## src/rtl/jk_cmd_sequencer.sv

```systemverilog
// Command sequencer feeding a JK flip-flop: queues {op, count} commands in a
// small FIFO and replays each op on registered j/k for count cycles.
module jk_cmd_sequencer #(
    parameter int DEPTH = 4,
    parameter int CNT_W = 8
) (
    input  logic                     clk,
    input  logic                     rst,
    input  logic                     flush,
    input  logic                     cmd_valid,
    output logic                     cmd_ready,
    input  logic [1:0]               cmd_op,
    input  logic [CNT_W-1:0]         cmd_count,
    output logic                     j,
    output logic                     k,
    output logic                     busy,
    output logic                     done,
    output logic [$clog2(DEPTH):0]   level
);

    localparam int PTR_W = $clog2(DEPTH);
    localparam int LVL_W = PTR_W + 1;

    typedef enum logic {
        IDLE,
        RUN
    } state_t;

    state_t             state;
    state_t             state_n;
    logic [CNT_W-1:0]   remaining;
    logic [CNT_W-1:0]   remaining_n;
    logic               j_n;
    logic               k_n;
    logic               done_n;

    logic [CNT_W+1:0]   mem [DEPTH];
    logic [PTR_W-1:0]   wr_ptr;
    logic [PTR_W-1:0]   rd_ptr;

    logic               push;
    logic               pop;
    logic               empty;
    logic [1:0]         head_op;
    logic [CNT_W-1:0]   head_cnt;
    logic [CNT_W-1:0]   head_eff;

    assign cmd_ready = !rst && !flush && (level != LVL_W'(DEPTH));
    assign push      = cmd_valid && cmd_ready;
    assign empty     = (level == '0);
    assign busy      = (state == RUN) || !empty;

    assign head_op   = mem[rd_ptr][CNT_W+1:CNT_W];
    assign head_cnt  = mem[rd_ptr][CNT_W-1:0];
    assign head_eff  = (head_cnt == '0) ? CNT_W'(1) : head_cnt;

    // j/k double as the active-op register while in RUN.
    always_comb begin
        state_n     = state;
        remaining_n = remaining;
        j_n         = 1'b0;
        k_n         = 1'b0;
        done_n      = 1'b0;
        pop         = 1'b0;
        case (state)
            IDLE: begin
                if (!empty) begin
                    pop         = 1'b1;
                    state_n     = RUN;
                    remaining_n = head_eff;
                    {j_n, k_n}  = head_op;
                    done_n      = (head_eff == CNT_W'(1));
                end
            end
            RUN: begin
                if (remaining == CNT_W'(1)) begin
                    if (!empty) begin
                        pop         = 1'b1;
                        remaining_n = head_eff;
                        {j_n, k_n}  = head_op;
                        done_n      = (head_eff == CNT_W'(1));
                    end else begin
                        state_n     = IDLE;
                        remaining_n = '0;
                    end
                end else begin
                    remaining_n = remaining - CNT_W'(1);
                    j_n         = j;
                    k_n         = k;
                    done_n      = (remaining == CNT_W'(2));
                end
            end
            default: state_n = IDLE;
        endcase
    end

    always_ff @(posedge clk) begin
        if (rst || flush) begin
            state     <= IDLE;
            remaining <= '0;
            j         <= 1'b0;
            k         <= 1'b0;
            done      <= 1'b0;
            wr_ptr    <= '0;
            rd_ptr    <= '0;
            level     <= '0;
        end else begin
            state     <= state_n;
            remaining <= remaining_n;
            j         <= j_n;
            k         <= k_n;
            done      <= done_n;
            if (push)
                wr_ptr <= wr_ptr + PTR_W'(1);
            if (pop)
                rd_ptr <= rd_ptr + PTR_W'(1);
            case ({push, pop})
                2'b10:   level <= level + LVL_W'(1);
                2'b01:   level <= level - LVL_W'(1);
                default: level <= level;
            endcase
        end
    end

    // Storage needs no reset: pointers and level define what is valid.
    always_ff @(posedge clk) begin
        if (push)
            mem[wr_ptr] <= {cmd_op, cmd_count};
    end

endmodule
```

## config.mk

```make
export PLATFORM = ihp-sg13g2
export DESIGN_NAME = jk_cmd_sequencer
export DESIGN_NICKNAME = d
export VERILOG_FILES = /design/src/rtl/jk_cmd_sequencer.sv
export SDC_FILE = /design/constraint.sdc
export NUM_CORES = 1
export LEC_CHECK = 0
export BUFFER_PORTS_ARGS = -buffer_cell sg13g2_buf_4
export CAP_MARGIN = 20
export CORE_ASPECT_RATIO = 2
export CORE_MARGIN = 25
export CORE_UTILIZATION = 64
export CTS_BUF_LIST = sg13g2_buf_16
export DETAILED_ROUTE_END_ITERATION = 16
export HOLD_SLACK_MARGIN = 0.05
export PLACE_DENSITY = 0.87
export SLEW_MARGIN = 20
export SYNTH_ARGS = -nofsm -noshare
export SYNTH_HDL_FRONTEND = slang
export SYNTH_SLANG_ARGS = --single-unit
```

## constraint.sdc

```tcl
create_clock -name clk -period 3.36 [get_ports clk]
set_input_delay 0.672 -clock clk [delete_from_list [all_inputs] [get_ports clk]]
set_output_delay 0.672 -clock clk [all_outputs]
set_load 0.01 [all_outputs]
```

Word-level counts from Yosys, hierarchy flattened
Memory sizes are Yosys's and may differ from the RTL's. A register that Yosys moved wholly into a read port is not among the register bits.
Cells that the tools add are included.
{"block": "totals", "inputBits": 14, "ramBits": 40, "memories": 1, "regBits": 19, "elab_cells": 58}
{"name": "mem", "words": 4, "word_bits": 10, "read_ports": 1, "rd_clocked_by_memory_dff": 1, "write_ports": 1, "line_no": "37", "source": "logic [CNT_W+1:0] mem [DEPTH];"}
{"block": "classes", "n_eq_ne": 8, "n_reduce_logical": 11, "n_mux": 24, "bitwise_logic": 1, "addsub": 5}
{"operator": "8-bit 2-to-1 mux", "count": 4}
{"operator": "8-bit by 1-bit equality test with 1-bit output, second input constant", "count": 2}
{"operator": "8-bit case mux with 2 select lines", "count": 1}
{"operator": "1-bit 2-to-1 mux", "count": 11}
{"operator": "1-bit case mux with 2 select lines", "count": 5}
{"operator": "8-bit by 2-bit equality test with 1-bit output, second input constant", "count": 1}
{"operator": "8-bit zero test", "count": 1}
{"operator": "8-bit by 1-bit subtractor with 8-bit output, second input constant", "count": 1}
{"operator": "3-bit case mux with 2 select lines", "count": 1}
{"operator": "2-bit by 1-bit adder with 2-bit output, second input constant", "count": 2}
{"operator": "2-bit 2-to-1 mux", "count": 2}
{"operator": "3-bit by 1-bit adder with 3-bit output, second input constant", "count": 1}
{"operator": "1-bit logical AND", "count": 3}
{"operator": "1-bit zero test", "count": 3}
{"operator": "3-bit zero test", "count": 1}
{"operator": "3-bit inequality test, second input constant", "count": 1}
{"operator": "3-bit by 1-bit subtractor with 3-bit output, second input constant", "count": 1}
{"operator": "2-bit by 1-bit equality test with 1-bit output, second input constant", "count": 1}
{"operator": "2-bit equality test, second input constant", "count": 1}
{"operator": "1-bit logical OR", "count": 2}
{"operator": "2-bit by 1-bit inequality test with 1-bit output, second input constant", "count": 1}
{"operator": "2-bit inequality test, second input constant", "count": 1}
{"operator": "2-bit nonzero test", "count": 1}
{"operator": "1-bit inverter", "count": 1}

Logic depth before layout (Yosys ltp)
Gate-level depths: netlist (run 1).
{"block": "depth", "depth_word": 6, "depth_mapped": 7, "depth_no_buf": 5}

Worst setup path before layout (run 1)
No wires, ideal clock.
{"block": "synth_path", "kind": "input to register", "startpoint": "input port rst", "endpoint": "memory mem[1][1] (netlist name)", "path_buffers": 2, "cell_stages": 7, "setup_time_ns": 0.118, "arrival_time_ns": 1.566, "required_time_ns": 3.242, "setup_slack_ns": 1.677, "path_cell_list": "or2_1 > buf_2 > a21oi_2 > and2_1 > nand3b_1 > buf_2 > mux2_1"}
{"block": "synth_between", "elab_chain_len": 6}
{"element": "start, declared", "line_no": "8", "source": "input logic rst,"}
{"element": "1-bit zero test", "line_no": "48", "source": "assign cmd_ready = !rst && !flush && (level != LVL_W'(DEPTH));"}
{"element": "1-bit logical AND (2 in a row)", "line_no": "48"}
{"element": "named net cmd_ready", "line_no": "11", "source": "output logic cmd_ready,"}
{"element": "1-bit logical AND", "line_no": "49", "source": "assign push = cmd_valid && cmd_ready;"}
{"element": "1-bit 2-to-1 mux", "line_no": "127", "source": "if (push)"}
{"element": "1-bit 2-to-1 mux (implied by the code)", "line_no": "128", "source": "mem[wr_ptr] <= {cmd_op, cmd_count};"}
{"element": "end, declared", "line_no": "37"}
The timed path passes the listed nets, and every way through them passes these cells.

Worst setup path in the final report (run 1)
{"block": "layout_path", "startpoint": "register level[2]", "endpoint": "output port busy"}
{"block": "layout_between", "elab_chain_len": 3}
{"element": "start, declared", "line_no": "18", "source": "output logic [$clog2(DEPTH):0] level"}
{"element": "start signal, assigned", "line_no": "118", "source": "2'b10: level <= level + LVL_W'(1);"}
{"element": "start signal, assigned", "line_no": "119", "source": "2'b01: level <= level - LVL_W'(1);"}
{"element": "start signal, assigned", "line_no": "120", "source": "default: level <= level;"}
{"element": "3-bit zero test", "line_no": "50", "source": "assign empty = (level == '0);"}
{"element": "1-bit zero test"}
{"element": "1-bit logical OR", "line_no": "51", "source": "assign busy = (state == RUN) || !empty;"}
{"element": "end, declared", "line_no": "16", "source": "output logic busy,"}
No other way between the ends.

==> results of run 1 <==
state kept, by name, indices dropped and copies added (netlist names), named ones only:
signal and count:
j 1, done 1, mem 40, state 1
remaining 8, level 3, k 1, wr_ptr 2
rd_ptr 2
worst reg2reg max path, stage by stage (launching register included):
cell             delay, ns
sg13g2_dfrbpq_1       0.18
sg13g2_buf_1          0.17
sg13g2_nor2_1         0.11
sg13g2_a21oi_2        0.15
sg13g2_and2_1         0.19
sg13g2_nand3b_1       0.23
sg13g2_buf_1          0.26
sg13g2_mux2_1         0.19
cells by family after synthesis:
kind of cell,share of synthesized area (%)
AOI/OAI and AO/OA,8.78
xor gates and xnor gates,1.05
buffers and inverters,3.62
DFF,54.2
muxes,20.7
other,0.132
and+or+nand+nor,11.5
routing by layer:
metal,vias up,GRT usage (%)
Metal1,1166,-
Metal2,1050,20.6
Metal3,122,8.49
Metal4,2,1.54
Metal5,-,0
worst max path at each step:
stage / from / end / slack [ns] / cells after the start
floorplan: rst / mem[1][1] / 1.68 / 7
global placement: rst / mem[0][0] / 1.45 / 7
detailed placement: rst / mem[1][0] / 1.42 / 7
CTS: level[2] / busy / 1.46 / 3
global route: level[2] / busy / 1.37 / 3
finish: level[2] / busy / 1.50 / 3
final cells by class:
type                            count  area (sq um)  share of cell area, %
Clock buffer                       17           771                   10.9
Clock inverter                      3          16.3                  0.232
Inverter                           13          70.8                   1.00
Multi-Input combinational cell    173          2320                   32.9
Sequential cell                    61          2990                   42.4
Tie cell                           61           443                   6.28
Timing Repair Buffer               40           443                   6.28
per-stage QoR:
step | hold slack [ns] | total power (uW) | utilization, % | setup WS [ns] | instance area [sq um]
after global placement | 0.291 | 1190 | 75.2 | 1.45 | 6270
after detailed placement | 0.298 | 1200 | 75.2 | 1.42 | 6270
after global routing | 0.321 | 2240 | 84.7 | 1.37 | 7050
final | 0.301 | 2190 | 84.7 | 1.50 | 7050
after floorplan | 0.280 | 1160 | - | 1.68 | 5950
after CTS | 0.305 | 2190 | 84.7 | 1.46 | 7050
synth_stat cells:
cell             count
sg13g2_or2_1         4
sg13g2_and3_1        1
sg13g2_dfrbpq_1     61
sg13g2_nand3b_1      1
sg13g2_a21oi_2       2
sg13g2_tiehi         1
sg13g2_mux2_1       42
sg13g2_mux4_1       10
sg13g2_nor2b_1       2
sg13g2_o21ai_1      12
sg13g2_inv_1        13
sg13g2_xnor2_1       4
sg13g2_a21o_1        4
sg13g2_a22oi_1       3
sg13g2_nor2_1       16
sg13g2_nor4_1        3
sg13g2_buf_2         7
sg13g2_nor3_2        1
sg13g2_and4_1        1
sg13g2_a221oi_1      5
sg13g2_and2_1        2
sg13g2_a21oi_1      21
sg13g2_nand3_1      12
sg13g2_or3_1         1
sg13g2_nand4_1       4
sg13g2_nand2_1      11
sg13g2_nand2b_1      4
sg13g2_nor3_1        6
sg13g2_buf_1         7
sg13g2_nor4_2        1
sg13g2_buf_4         1
report_power, final:
part           internal (uW)  total [uW]  switching (uW)
logic                   69.1         143            74.2
registers               1040        1060            17.4
clock network            730         991             260
total                   1840        2190             352
==> metrics.txt, run 1 <==
# TYPE chip_impl_metric gauge
chip_impl_info{name="mostFrequentLayoutCells",value="sg13g2_dfrbpq_1 (61), sg13g2_tiehi (61), sg13g2_mux2_1 (42)"} 1
chip_impl_info{name="failed_checks",value="fanout limit"} 1
chip_impl_metric{name="yosys_warnings",unit=""} 1
chip_impl_metric{name="slowest_delay",unit="ns"} 0.49
chip_impl_metric{name="count_of_different_cell_masters_after_synthesis",unit=""} 31
chip_impl_metric{name="number_of_max_fanout_violations_in_the_final_report",unit=""} 1
chip_impl_info{name="timing.critical_path.max_delay_family",value="simple AND/OR/NAND/NOR gates"} 1
chip_impl_info{name="cell_chain_critical_path",value="nor4_1 > inv_1 > buf_4"} 1
chip_impl_metric{name="route.detailed.drc",unit=""} 0
chip_impl_metric{name="power.static_leakage",unit="uW"} 0.140
chip_impl_metric{name="post_synthesis_cell_count",unit=""} 263
chip_impl_metric{name="drt-total-wl",unit="microns"} 10300
chip_impl_info{name="endpoint_kind",value="output port"} 1
chip_impl_metric{name="filler_cell_count",unit=""} 270
chip_impl_info{name="min_delay_worst_endpoint",value="k"} 1
chip_impl_metric{name="layout.cells.non_filler",unit=""} 368
chip_impl_info{name="worst_hold_path_type",value="reg2reg"} 1
chip_impl_metric{name="global_route.overflow_total",unit=""} 0
chip_impl_metric{name="rows",unit=""} 34
chip_impl_metric{name="finalHoldViolations",unit=""} 0
chip_impl_metric{name="maximum_capacitance_violations",unit=""} 0
chip_impl_metric{name="detailedRoute.firstPassIterationCount",unit=""} 4
chip_impl_info{name="startpoint_type",value="flop"} 1
chip_impl_info{name="timing.setup.critical_path_class",value="reg2out"} 1
chip_impl_metric{name="max_slew.worst_pin.slew",unit="ns"} 0.535
chip_impl_metric{name="clock-skew-final",unit="ns"} 0.00378
chip_impl_info{name="synth_top_cells_by_area",value="sg13g2_dfrbpq_1 (54%), sg13g2_mux2_1 (14%), sg13g2_mux4_1 (6.9%)"} 1
chip_impl_metric{name="grt_first_pass_wirelength",unit="microns"} 16500
chip_impl_metric{name="timing.final.crit_period",unit="ns"} 1.86
chip_impl_metric{name="layout.nets",unit=""} 381
chip_impl_info{name="top_layer_used",value="Metal5"} 1
chip_impl_metric{name="final-max-slew-violation-count",unit=""} 0
chip_impl_metric{name="route.layer.metal2.wl",unit="microns"} 5870
chip_impl_metric{name="clkLatencyLatePin",unit="ns"} 0.21
chip_impl_metric{name="ctsHtreeMaxLevel",unit=""} 4
chip_impl_info{name="crit_slowest_cell",value="sg13g2_nor4_1"} 1
chip_impl_metric{name="synth_seq_area_share",unit="%"} 54.2
chip_impl_metric{name="timing.critical_path.fanout_max",unit=""} 8
chip_impl_metric{name="grt_antenna_before_repair",unit=""} 0
chip_impl_metric{name="numClockSinks",unit=""} 61
chip_impl_metric{name="reg2reg_depth",unit=""} 7
chip_impl_metric{name="dieWidth",unit="microns"} 116
chip_impl_metric{name="cts-root-to-sink-buffers",unit=""} 2
chip_impl_metric{name="post_route_cells_drive_above_1_share",unit="%"} 11.4
chip_impl_info{name="rr_endpoint",value="mem[1][7]"} 1
chip_impl_metric{name="avgViaCountPerCell",unit=""} 6.36
chip_impl_metric{name="finalSetupViolations",unit=""} 0
chip_impl_metric{name="grt_start_max_net_pins",unit=""} 17
chip_impl_metric{name="critPathArrivalTime",unit="ns"} 1.19
chip_impl_metric{name="syn_area_per_cell",unit="sq um"} 21.0
chip_impl_metric{name="fp.dieArea",unit="sq um"} 21000
chip_impl_info{name="outcome",value="finished, violations left"} 1
chip_impl_metric{name="routabilityCongestion",unit=""} 0.464
chip_impl_metric{name="final_min_period_over_clock_period",unit="%"} 55.4
chip_impl_metric{name="synth-seq-cells",unit=""} 61
chip_impl_info{name="tritoncts",value="built"} 1
chip_impl_info{name="min_from",value="k"} 1
chip_impl_metric{name="cts_made_buffers",unit=""} 17
chip_impl_metric{name="area_delta_synth_final",unit="%"} 27.9
chip_impl_metric{name="antenna_cells",unit=""} 0
chip_impl_metric{name="first_global_vias",unit=""} 2409
chip_impl_metric{name="well_tap_count",unit=""} 0
chip_impl_info{name="worstReg2RegStart",value="level[0]"} 1
chip_impl_metric{name="cp_data_required_time",unit="ns"} 2.69
chip_impl_metric{name="cellPowerDensity",unit="nW/um^2"} 311
chip_impl_metric{name="route.vias.total",unit=""} 2340
chip_impl_metric{name="critical_path.n_buffers_inverters",unit=""} 2
chip_impl_metric{name="wl_per_cell",unit="microns"} 28.1
chip_impl_metric{name="setup-tns-final",unit="ns"} 0
chip_impl_metric{name="place.port_buffers",unit=""} 21
chip_impl_metric{name="vdd.ir_drop.worst",unit="mV"} 3.38
chip_impl_metric{name="relSlewSlack",unit="%"} 78.7
chip_impl_info{name="grt_setup_unrepaired",value="false"} 1
chip_impl_metric{name="die-height",unit="microns"} 181
chip_impl_metric{name="detailedPlacementHpwl",unit="microns"} 7260
chip_impl_metric{name="path_clk_slew",unit="ns"} 0.02
chip_impl_metric{name="global_route.usage.total",unit="%"} 7.22
chip_impl_metric{name="timing.fmax",unit="MHz"} 537
chip_impl_metric{name="wl_metal4",unit="microns"} 1070
chip_impl_metric{name="drt_iter0_drc",unit=""} 169
chip_impl_metric{name="worstHoldPathCells",unit=""} 2
chip_impl_metric{name="synth.cell_area",unit="sq um"} 5520
chip_impl_info{name="netlist.top_cell.by_area",value="sg13g2_dfrbpq_1"} 1
chip_impl_metric{name="ant_nets",unit=""} 0
chip_impl_metric{name="synth_top_cell_area_share",unit="%"} 54.2
chip_impl_metric{name="io_pins",unit=""} 22
chip_impl_metric{name="reg2reg_slack",unit="ns"} 1.75
chip_impl_metric{name="start_util",unit="%"} 66.2
chip_impl_metric{name="cts.hold.buffers_added",unit=""} 0
chip_impl_metric{name="core_area",unit="sq um"} 8330
chip_impl_metric{name="dp.cells",unit=""} 348
chip_impl_metric{name="post_cts.repair.setup_buffers",unit=""} 0
chip_impl_metric{name="metal3_wirelength",unit="microns"} 3390
chip_impl_metric{name="cts_resized",unit=""} 0
chip_impl_info{name="clock_root_buffer",value="sg13g2_buf_16"} 1
Power figures use the tool's default switching activity.
==> run 2, diff against run 1 <==
ABC_AREA = 1   (was unset)
CORE_UTILIZATION = 54   (was 64)
PLACE_DENSITY = 0.78   (was 0.87)
clock period = 1.55 ns   (was 3.36 ns; I/O delays follow)
==> run 2 against run 1 <==
Compared with the run above: the run still ends with fanout limit unresolved; via count is 13% higher; routed wire length is 5.1% lower; sequential share of layout area hardly changed; clock power is 120% higher; critical endpoint unchanged; largest cell class unchanged.
==> metrics.txt, run 2 <==
# TYPE chip_impl_metric gauge
chip_impl_info{name="outcome",value="finished, violations left"} 1
chip_impl_info{name="failed_checks",value="fanout limit"} 1
chip_impl_metric{name="maximum_capacitance_violations",unit=""} 0
chip_impl_metric{name="synth.cell_area",unit="sq um"} 5560
chip_impl_metric{name="rows",unit=""} 37
chip_impl_info{name="largest-register",value="mem"} 1
chip_impl_metric{name="reg2reg_depth",unit=""} 9
chip_impl_metric{name="critPathArrivalTime",unit="ns"} 1.04
chip_impl_metric{name="route.detailed.drc",unit=""} 0
chip_impl_info{name="min_from",value="mem[2][6]"} 1
chip_impl_metric{name="well_tap_count",unit=""} 0
chip_impl_metric{name="grt_antenna_before_repair",unit=""} 0
chip_impl_metric{name="grt_metal2_use",unit="%"} 18.7
chip_impl_metric{name="path_clk_slew",unit="ns"} 0.02
chip_impl_metric{name="place.port_buffers",unit=""} 21
chip_impl_info{name="synth_top_cells_by_area",value="sg13g2_dfrbpq_1 (54%), sg13g2_o21ai_1 (8.6%), sg13g2_nand2_1 (8.2%)"} 1
chip_impl_metric{name="layout.cells.non_filler",unit=""} 475
chip_impl_metric{name="dp.cells",unit=""} 455
chip_impl_metric{name="timing.critical_path.fanout_max",unit=""} 6
chip_impl_metric{name="count_of_different_cell_masters_after_synthesis",unit=""} 23
chip_impl_metric{name="numClockSinks",unit=""} 61
chip_impl_metric{name="ant_nets",unit=""} 0
chip_impl_info{name="mostFrequentLayoutCells",value="sg13g2_nand2_1 (63), sg13g2_dfrbpq_1 (61), sg13g2_tiehi (61)"} 1
chip_impl_metric{name="power.static_leakage",unit="uW"} 0.228
chip_impl_metric{name="p_total",unit="uW"} 5040
chip_impl_info{name="yosysMostFrequentCell",value="sg13g2_nand2_1"} 1
chip_impl_metric{name="setup-tns-final",unit="ns"} 0
chip_impl_metric{name="core_area",unit="sq um"} 9940
chip_impl_metric{name="clock-skew-final",unit="ns"} 0.00471
chip_impl_metric{name="groute.layer.metal4.usage",unit="%"} 0.240
chip_impl_metric{name="globalRoutemetal3Util",unit="%"} 8.19
chip_impl_info{name="rr_endpoint",value="mem[1][9]"} 1
chip_impl_metric{name="global_route.usage.total",unit="%"} 6.48
chip_impl_metric{name="cp_data_required_time",unit="ns"} 1.24
chip_impl_metric{name="cts_resized",unit=""} 0
chip_impl_metric{name="drt_iter0_drc",unit=""} 199
chip_impl_info{name="tritoncts",value="built"} 1
chip_impl_metric{name="avgViaCountPerCell",unit=""} 5.56
chip_impl_metric{name="max_slew.worst_pin.slew",unit="ns"} 0.212
chip_impl_metric{name="worstHoldPathCells",unit=""} 2
chip_impl_metric{name="dpl_cell_area",unit="sq um"} 6270
chip_impl_metric{name="filler_cell_count",unit=""} 462
chip_impl_info{name="endpoint_kind",value="output port"} 1
chip_impl_metric{name="layout.nets",unit=""} 488
chip_impl_metric{name="cellPowerDensity",unit="nW/um^2"} 715
chip_impl_metric{name="relSlewSlack",unit="%"} 91.5
chip_impl_info{name="clock_root_buffer",value="sg13g2_buf_16"} 1
chip_impl_metric{name="ctsHtreeMaxLevel",unit=""} 4
chip_impl_metric{name="wl_per_cell",unit="microns"} 20.6
chip_impl_metric{name="grt_first_pass_wirelength",unit="microns"} 16200
chip_impl_metric{name="finalHoldViolations",unit=""} 0
chip_impl_metric{name="first_global_vias",unit=""} 2640
chip_impl_metric{name="vdd.ir_drop.worst",unit="mV"} 10.1
chip_impl_info{name="synth.top_cells.by_count",value="sg13g2_nand2_1 (63), sg13g2_dfrbpq_1 (61), sg13g2_o21ai_1 (53)"} 1
chip_impl_metric{name="timing.final.crit_period",unit="ns"} 1.35
chip_impl_metric{name="clkLatencyLatePin",unit="ns"} 0.21
chip_impl_metric{name="global_route.overflow_total",unit=""} 0
chip_impl_info{name="layout.cells.most_common",value="sg13g2_nand2_1"} 1
chip_impl_metric{name="final_min_period_over_clock_period",unit="%"} 87.3
chip_impl_metric{name="post_synthesis_cell_count",unit=""} 369
chip_impl_metric{name="finalWorstSetupSlack",unit="ns"} 0.197
chip_impl_info{name="worst_hold_path_type",value="reg2reg"} 1
chip_impl_metric{name="cts.hold.buffers_added",unit=""} 0
chip_impl_info{name="yosys_most_used_dff",value="sg13g2_dfrbpq_1"} 1
chip_impl_metric{name="syn_area_per_cell",unit="sq um"} 15.1
chip_impl_info{name="busiest_layer",value="Metal2"} 1
chip_impl_metric{name="place_worst_setup_slack",unit="ns"} 0.113
chip_impl_info{name="startpoint_type",value="flop"} 1
chip_impl_metric{name="grt_start_max_net_pins",unit=""} 17
chip_impl_metric{name="route.vias.total",unit=""} 2639
chip_impl_info{name="min_delay_worst_endpoint",value="mem[2][6]"} 1
chip_impl_metric{name="die-height",unit="microns"} 193
chip_impl_metric{name="start_util",unit="%"} 56.0
chip_impl_metric{name="dieWidth",unit="microns"} 122
chip_impl_metric{name="post_cts.repair.setup_buffers",unit=""} 0
chip_impl_metric{name="cts-root-to-sink-buffers",unit=""} 2
chip_impl_metric{name="finalSetupViolations",unit=""} 0
chip_impl_metric{name="final_cell_area",unit="sq um"} 7050
chip_impl_metric{name="number_of_max_fanout_violations_in_the_final_report",unit=""} 1
chip_impl_metric{name="antenna_cells",unit=""} 0
chip_impl_metric{name="final-max-slew-violation-count",unit=""} 0
chip_impl_info{name="worstReg2RegStart",value="level[0]"} 1
chip_impl_metric{name="area_delta_synth_final",unit="%"} 26.9
chip_impl_metric{name="timing.fmax",unit="MHz"} 739
chip_impl_metric{name="largest_reg_flops",unit=""} 40
chip_impl_info{name="biggestRegsByFlops",value="mem: 40 flops, remaining: 8 flops, level: 3 flops"} 1
chip_impl_metric{name="routabilityCongestion",unit=""} 0.453
chip_impl_metric{name="detailedRoute.firstPassIterationCount",unit=""} 4
chip_impl_metric{name="synth_top_cell_area_share",unit="%"} 53.8
chip_impl_metric{name="synth_seq_area_share",unit="%"} 53.8
chip_impl_info{name="netlist.top_cell.by_area",value="sg13g2_dfrbpq_1"} 1
chip_impl_metric{name="post_route_cells_drive_above_1_share",unit="%"} 13.1
chip_impl_metric{name="reg2reg_slack",unit="ns"} 0.28
chip_impl_info{name="grt_setup_unrepaired",value="false"} 1
chip_impl_metric{name="io_pins",unit=""} 22
chip_impl_metric{name="drt-total-wl",unit="microns"} 9800
chip_impl_metric{name="cts_made_buffers",unit=""} 17
chip_impl_info{name="timing.setup.critical_path_class",value="reg2out"} 1
chip_impl_metric{name="synth-seq-cells",unit=""} 61
chip_impl_metric{name="fp.dieArea",unit="sq um"} 23600
chip_impl_metric{name="detailedPlacementHpwl",unit="microns"} 7340
chip_impl_metric{name="yosys_warnings",unit=""} 1
[run 2: area by class of cell]
cell class / instances / area [sq um] / share of cell area, %
clock buffers: 17 / 771 / 10.9
clock inverters: 3 / 16.3 / 0.231
multi-input cells: 247 / 2120 / 30.1
tie cells: 61 / 443 / 6.28
repair buffers: 41 / 459 / 6.51
flip-flops and latches: 61 / 2990 / 42.4
inverters: 45 / 252 / 3.58
[run 2: power by group]
| part | switching [uW] | internal [uW] |
|---|---|---|
| sequential | 56.6 | 2300 |
| clock | 564 | 1580 |
| combinational | 336 | 198 |
[run 2: routing by layer]
metal / share of wire, % / routed length [microns]
Metal4: 8.8 / 864
Metal2: 56 / 5530
Metal3: 35 / 3410
Metal5: 0 / 0
[run 2: kinds of logic (layout without fill, tap and decap cells)]
kind of cell | count (synthesis) | count (layout) | share of synthesized area (%)
AO/OA/AOI/OAI | 99 | 99 | 16.3
XOR/XNOR | 3 | 3 | 0.783
buffers and inverters | 60 | 106 | 7.90
flip-flops | 61 | 61 | 53.8
other | 1 | 61 | 0.131
AND/OR/NAND/NOR | 145 | 145 | 21.1
[run 2: critical path, cell delays in order (launching register included)]
cell and delay, ns:
sg13g2_dfrbpq_1 0.21, sg13g2_nor2_2 0.12, sg13g2_nand2_2 0.15, sg13g2_nor2_1 0.16, sg13g2_inv_2 0.10, sg13g2_buf_4 0.10
[run 2: through the flow]
step | util, % | hold WS [ns]
after floorplan | - | 0.267
after global placement | 63.1 | 0.279
after detailed placement | 63.1 | 0.283
after CTS | 71.0 | 0.290
after global routing | 71.0 | 0.302
final | 71.0 | 0.290
[run 2: how the worst max path moves through the flow]
stage,from,end,slack (ns)
after floorplan,rst,mem[0][0],0.49
after global placement,rst,mem[1][7],0.16
after detailed placement,rst,mem[1][9],0.11
after CTS,level[0],busy,0.18
after global routing,level[0],busy,0.09
final,level[0],busy,0.20
==> run 3, diff against run 2 <==
CORE_UTILIZATION = 55   (was 54)
CTS_BUF_LIST = sg13g2_buf_4   (was sg13g2_buf_16)
PLACE_DENSITY = 0.79   (was 0.78)
SLEW_MARGIN = unset   (was 20)
==> run 3 against run 2 <==
Compared with the run above: the flow still finishes with violations (fanout limit); combinational power down 2%; setup slack worse by 0.044 ns; sequential share of layout area up 3.3 points; clock skew down 0.00052 ns; cell count up 0.42%; worst hold slack worse by 0.040 ns; sequential power about the same.
==> metrics.txt, run 3 (same netlist as run 2, synthesis figures left out) <==
# TYPE chip_impl_metric gauge
chip_impl_metric{name="filler_cell_count",unit=""} 547
chip_impl_info{name="timing.setup.critical_path_class",value="reg2out"} 1
chip_impl_metric{name="timing.final.crit_period",unit="ns"} 1.40
chip_impl_metric{name="timing.critical_path.fanout_max",unit=""} 6
chip_impl_metric{name="grt_start_max_net_pins",unit=""} 17
chip_impl_metric{name="antenna_cells",unit=""} 0
chip_impl_metric{name="ctsHtreeMaxLevel",unit=""} 4
chip_impl_metric{name="cts-root-to-sink-buffers",unit=""} 2
chip_impl_metric{name="vdd.ir_drop.worst",unit="mV"} 9.28
chip_impl_metric{name="io_pins",unit=""} 22
chip_impl_metric{name="p_total",unit="uW"} 3650
chip_impl_metric{name="global_route.usage.total",unit="%"} 6.18
chip_impl_metric{name="start_util",unit="%"} 56.3
chip_impl_metric{name="final_util",unit="%"} 66.3
chip_impl_metric{name="power.static_leakage",unit="uW"} 0.229
chip_impl_metric{name="largest_reg_flops",unit=""} 40
chip_impl_info{name="startpoint_type",value="flop"} 1
chip_impl_metric{name="cellPowerDensity",unit="nW/um^2"} 557
chip_impl_metric{name="dieWidth",unit="microns"} 121
chip_impl_metric{name="relSlewSlack",unit="%"} 92.0
chip_impl_metric{name="number_of_max_fanout_violations_in_the_final_report",unit=""} 1
chip_impl_metric{name="global_route.overflow_total",unit=""} 0
chip_impl_info{name="largest-register",value="mem"} 1
chip_impl_metric{name="path_clk_slew",unit="ns"} 0.04
chip_impl_metric{name="route.detailed.drc",unit=""} 0
chip_impl_metric{name="detailedRoute.firstPassIterationCount",unit=""} 5
chip_impl_metric{name="grt_first_pass_wirelength",unit="microns"} 15300
chip_impl_metric{name="grt_antenna_before_repair",unit=""} 0
chip_impl_metric{name="die-height",unit="microns"} 192
chip_impl_metric{name="cts_resized",unit=""} 0
chip_impl_metric{name="finalWorstSetupSlack",unit="ns"} 0.153
chip_impl_metric{name="routabilityCongestion",unit=""} 0.512
chip_impl_info{name="clock_root_buffer",value="sg13g2_buf_4"} 1
chip_impl_metric{name="cp_data_required_time",unit="ns"} 1.24
chip_impl_metric{name="ff_latch_area",unit="sq um"} 2990
chip_impl_metric{name="finalSetupViolations",unit=""} 0
chip_impl_metric{name="place.port_buffers",unit=""} 21
chip_impl_info{name="layout.cells.most_common",value="sg13g2_nand2_1"} 1
chip_impl_metric{name="max_slew.worst_pin.slew",unit="ns"} 0.199
chip_impl_info{name="endpoint_kind",value="output port"} 1
chip_impl_metric{name="metal3_wirelength",unit="microns"} 3360
chip_impl_metric{name="timing.fmax",unit="MHz"} 716
chip_impl_metric{name="clkLatencyLatePin",unit="ns"} 0.28
chip_impl_metric{name="layout.nets",unit=""} 490
chip_impl_metric{name="wl_per_cell",unit="microns"} 20.1
chip_impl_metric{name="drt-total-wl",unit="microns"} 9610
chip_impl_metric{name="slowest_delay",unit="ns"} 0.21
chip_impl_info{name="cell_chain_critical_path",value="nor2_2 > nand2_2 > nor2_1 > inv_2 > buf_4"} 1
chip_impl_metric{name="setup-tns-final",unit="ns"} 0
chip_impl_info{name="mostFrequentLayoutCells",value="sg13g2_nand2_1 (63), sg13g2_dfrbpq_1 (61), sg13g2_tiehi (61)"} 1
chip_impl_metric{name="core_area",unit="sq um"} 9870
chip_impl_metric{name="critPathArrivalTime",unit="ns"} 1.09
chip_impl_metric{name="place_worst_setup_slack",unit="ns"} 0.172
chip_impl_metric{name="area_delta_synth_final",unit="%"} 17.6
chip_impl_metric{name="detailedPlacementHpwl",unit="microns"} 7500
chip_impl_metric{name="multiInputGateArea",unit="sq um"} 2120
chip_impl_info{name="worst_hold_path_type",value="in2reg"} 1
chip_impl_metric{name="maximum_capacitance_violations",unit=""} 0
chip_impl_info{name="outcome",value="finished, violations left"} 1
chip_impl_info{name="grt_setup_unrepaired",value="false"} 1
chip_impl_metric{name="rows",unit=""} 37
chip_impl_metric{name="post_cts.repair.setup_buffers",unit=""} 0
chip_impl_metric{name="post_route_cells_drive_above_1_share",unit="%"} 12.4
chip_impl_info{name="crit_slowest_cell",value="sg13g2_dfrbpq_1"} 1
chip_impl_metric{name="fp.dieArea",unit="sq um"} 23300
chip_impl_info{name="biggestRegsByFlops",value="mem: 40 flops, remaining: 8 flops, level: 3 flops"} 1
chip_impl_metric{name="route.vias.total",unit=""} 2585
chip_impl_metric{name="wl_metal4",unit="microns"} 806
chip_impl_metric{name="avgViaCountPerCell",unit=""} 5.42
chip_impl_metric{name="ant_nets",unit=""} 0
chip_impl_metric{name="final-max-slew-violation-count",unit=""} 0
chip_impl_metric{name="drt_iter0_drc",unit=""} 154
chip_impl_metric{name="finalHoldViolations",unit=""} 0
chip_impl_metric{name="numClockSinks",unit=""} 61
chip_impl_metric{name="route.layer.metal2.wl",unit="microns"} 5430
chip_impl_metric{name="cts.hold.buffers_added",unit=""} 0
chip_impl_metric{name="critical_path.n_buffers_inverters",unit=""} 2
chip_impl_metric{name="cts_made_buffers",unit=""} 17
chip_impl_metric{name="well_tap_count",unit=""} 0
chip_impl_metric{name="clock-skew-final",unit="ns"} 0.00419
chip_impl_info{name="tritoncts",value="built"} 1
chip_impl_info{name="timing.critical_path.max_delay_family",value="simple AND/OR/NAND/NOR gates"} 1
chip_impl_metric{name="final_min_period_over_clock_period",unit="%"} 90.1
chip_impl_metric{name="first_global_vias",unit=""} 2486
chip_impl_info{name="failed_checks",value="fanout limit"} 1
run 3: final timing paths:
path,cells past startpoint,slack (ns),to,start
max,5,0.15,busy,level[0]
min,3,0.25,mem[3][5],cmd_count[5]
max reg2reg,8,0.31,k,flop
min reg2reg,2,0.29,mem[0][2],mem[0][2]
run 3: worst reg2reg max path, stage delays in order, from the launching register on:
cell and delay [ns]:
sg13g2_dfrbpq_1 0.27, sg13g2_buf_1 0.18, sg13g2_buf_1 0.17, sg13g2_inv_1 0.15, sg13g2_a21oi_1 0.10, sg13g2_o21ai_1 0.06, sg13g2_o21ai_1 0.05, sg13g2_a22oi_1 0.08
sg13g2_nor2_1 0.07
run 3: area by class of cell:
| cell class | count | area share (%) |
|---|---|---|
| Sequential cell | 61 | 45.7 |
| Multi-Input combinational cell | 247 | 32.5 |
| Timing Repair Buffer | 43 | 7.16 |
| Tie cell | 61 | 6.77 |
| Inverter | 45 | 3.86 |
| Clock buffer | 17 | 3.77 |
| Clock inverter | 3 | 0.250 |
run 3: metal layers:
layer,global-route usage (%),share of wire (%)
Metal2,17.9,57
Metal3,7.72,35
Metal4,0.263,8.4
Metal5,0,0.094
run 3: power by group:
| part | switching (uW) | internal [uW] |
|---|---|---|
| logic | 326 | 197 |
| registers | 58.7 | 2290 |
| clock network | 366 | 403 |
| total | 751 | 2890 |
run 3: stage by stage:
| stage | instance area [sq um] | instances | hold slack (ns) |
|---|---|---|---|
| finish | 6540 | 477 | 0.251 |
| global route | 6540 | 477 | 0.234 |
| CTS | 6540 | 477 | 0.242 |
| detailed placement | 6280 | 457 | 0.283 |
| global placement | 6280 | 457 | 0.277 |
| floorplan | 5990 | 429 | 0.267 |
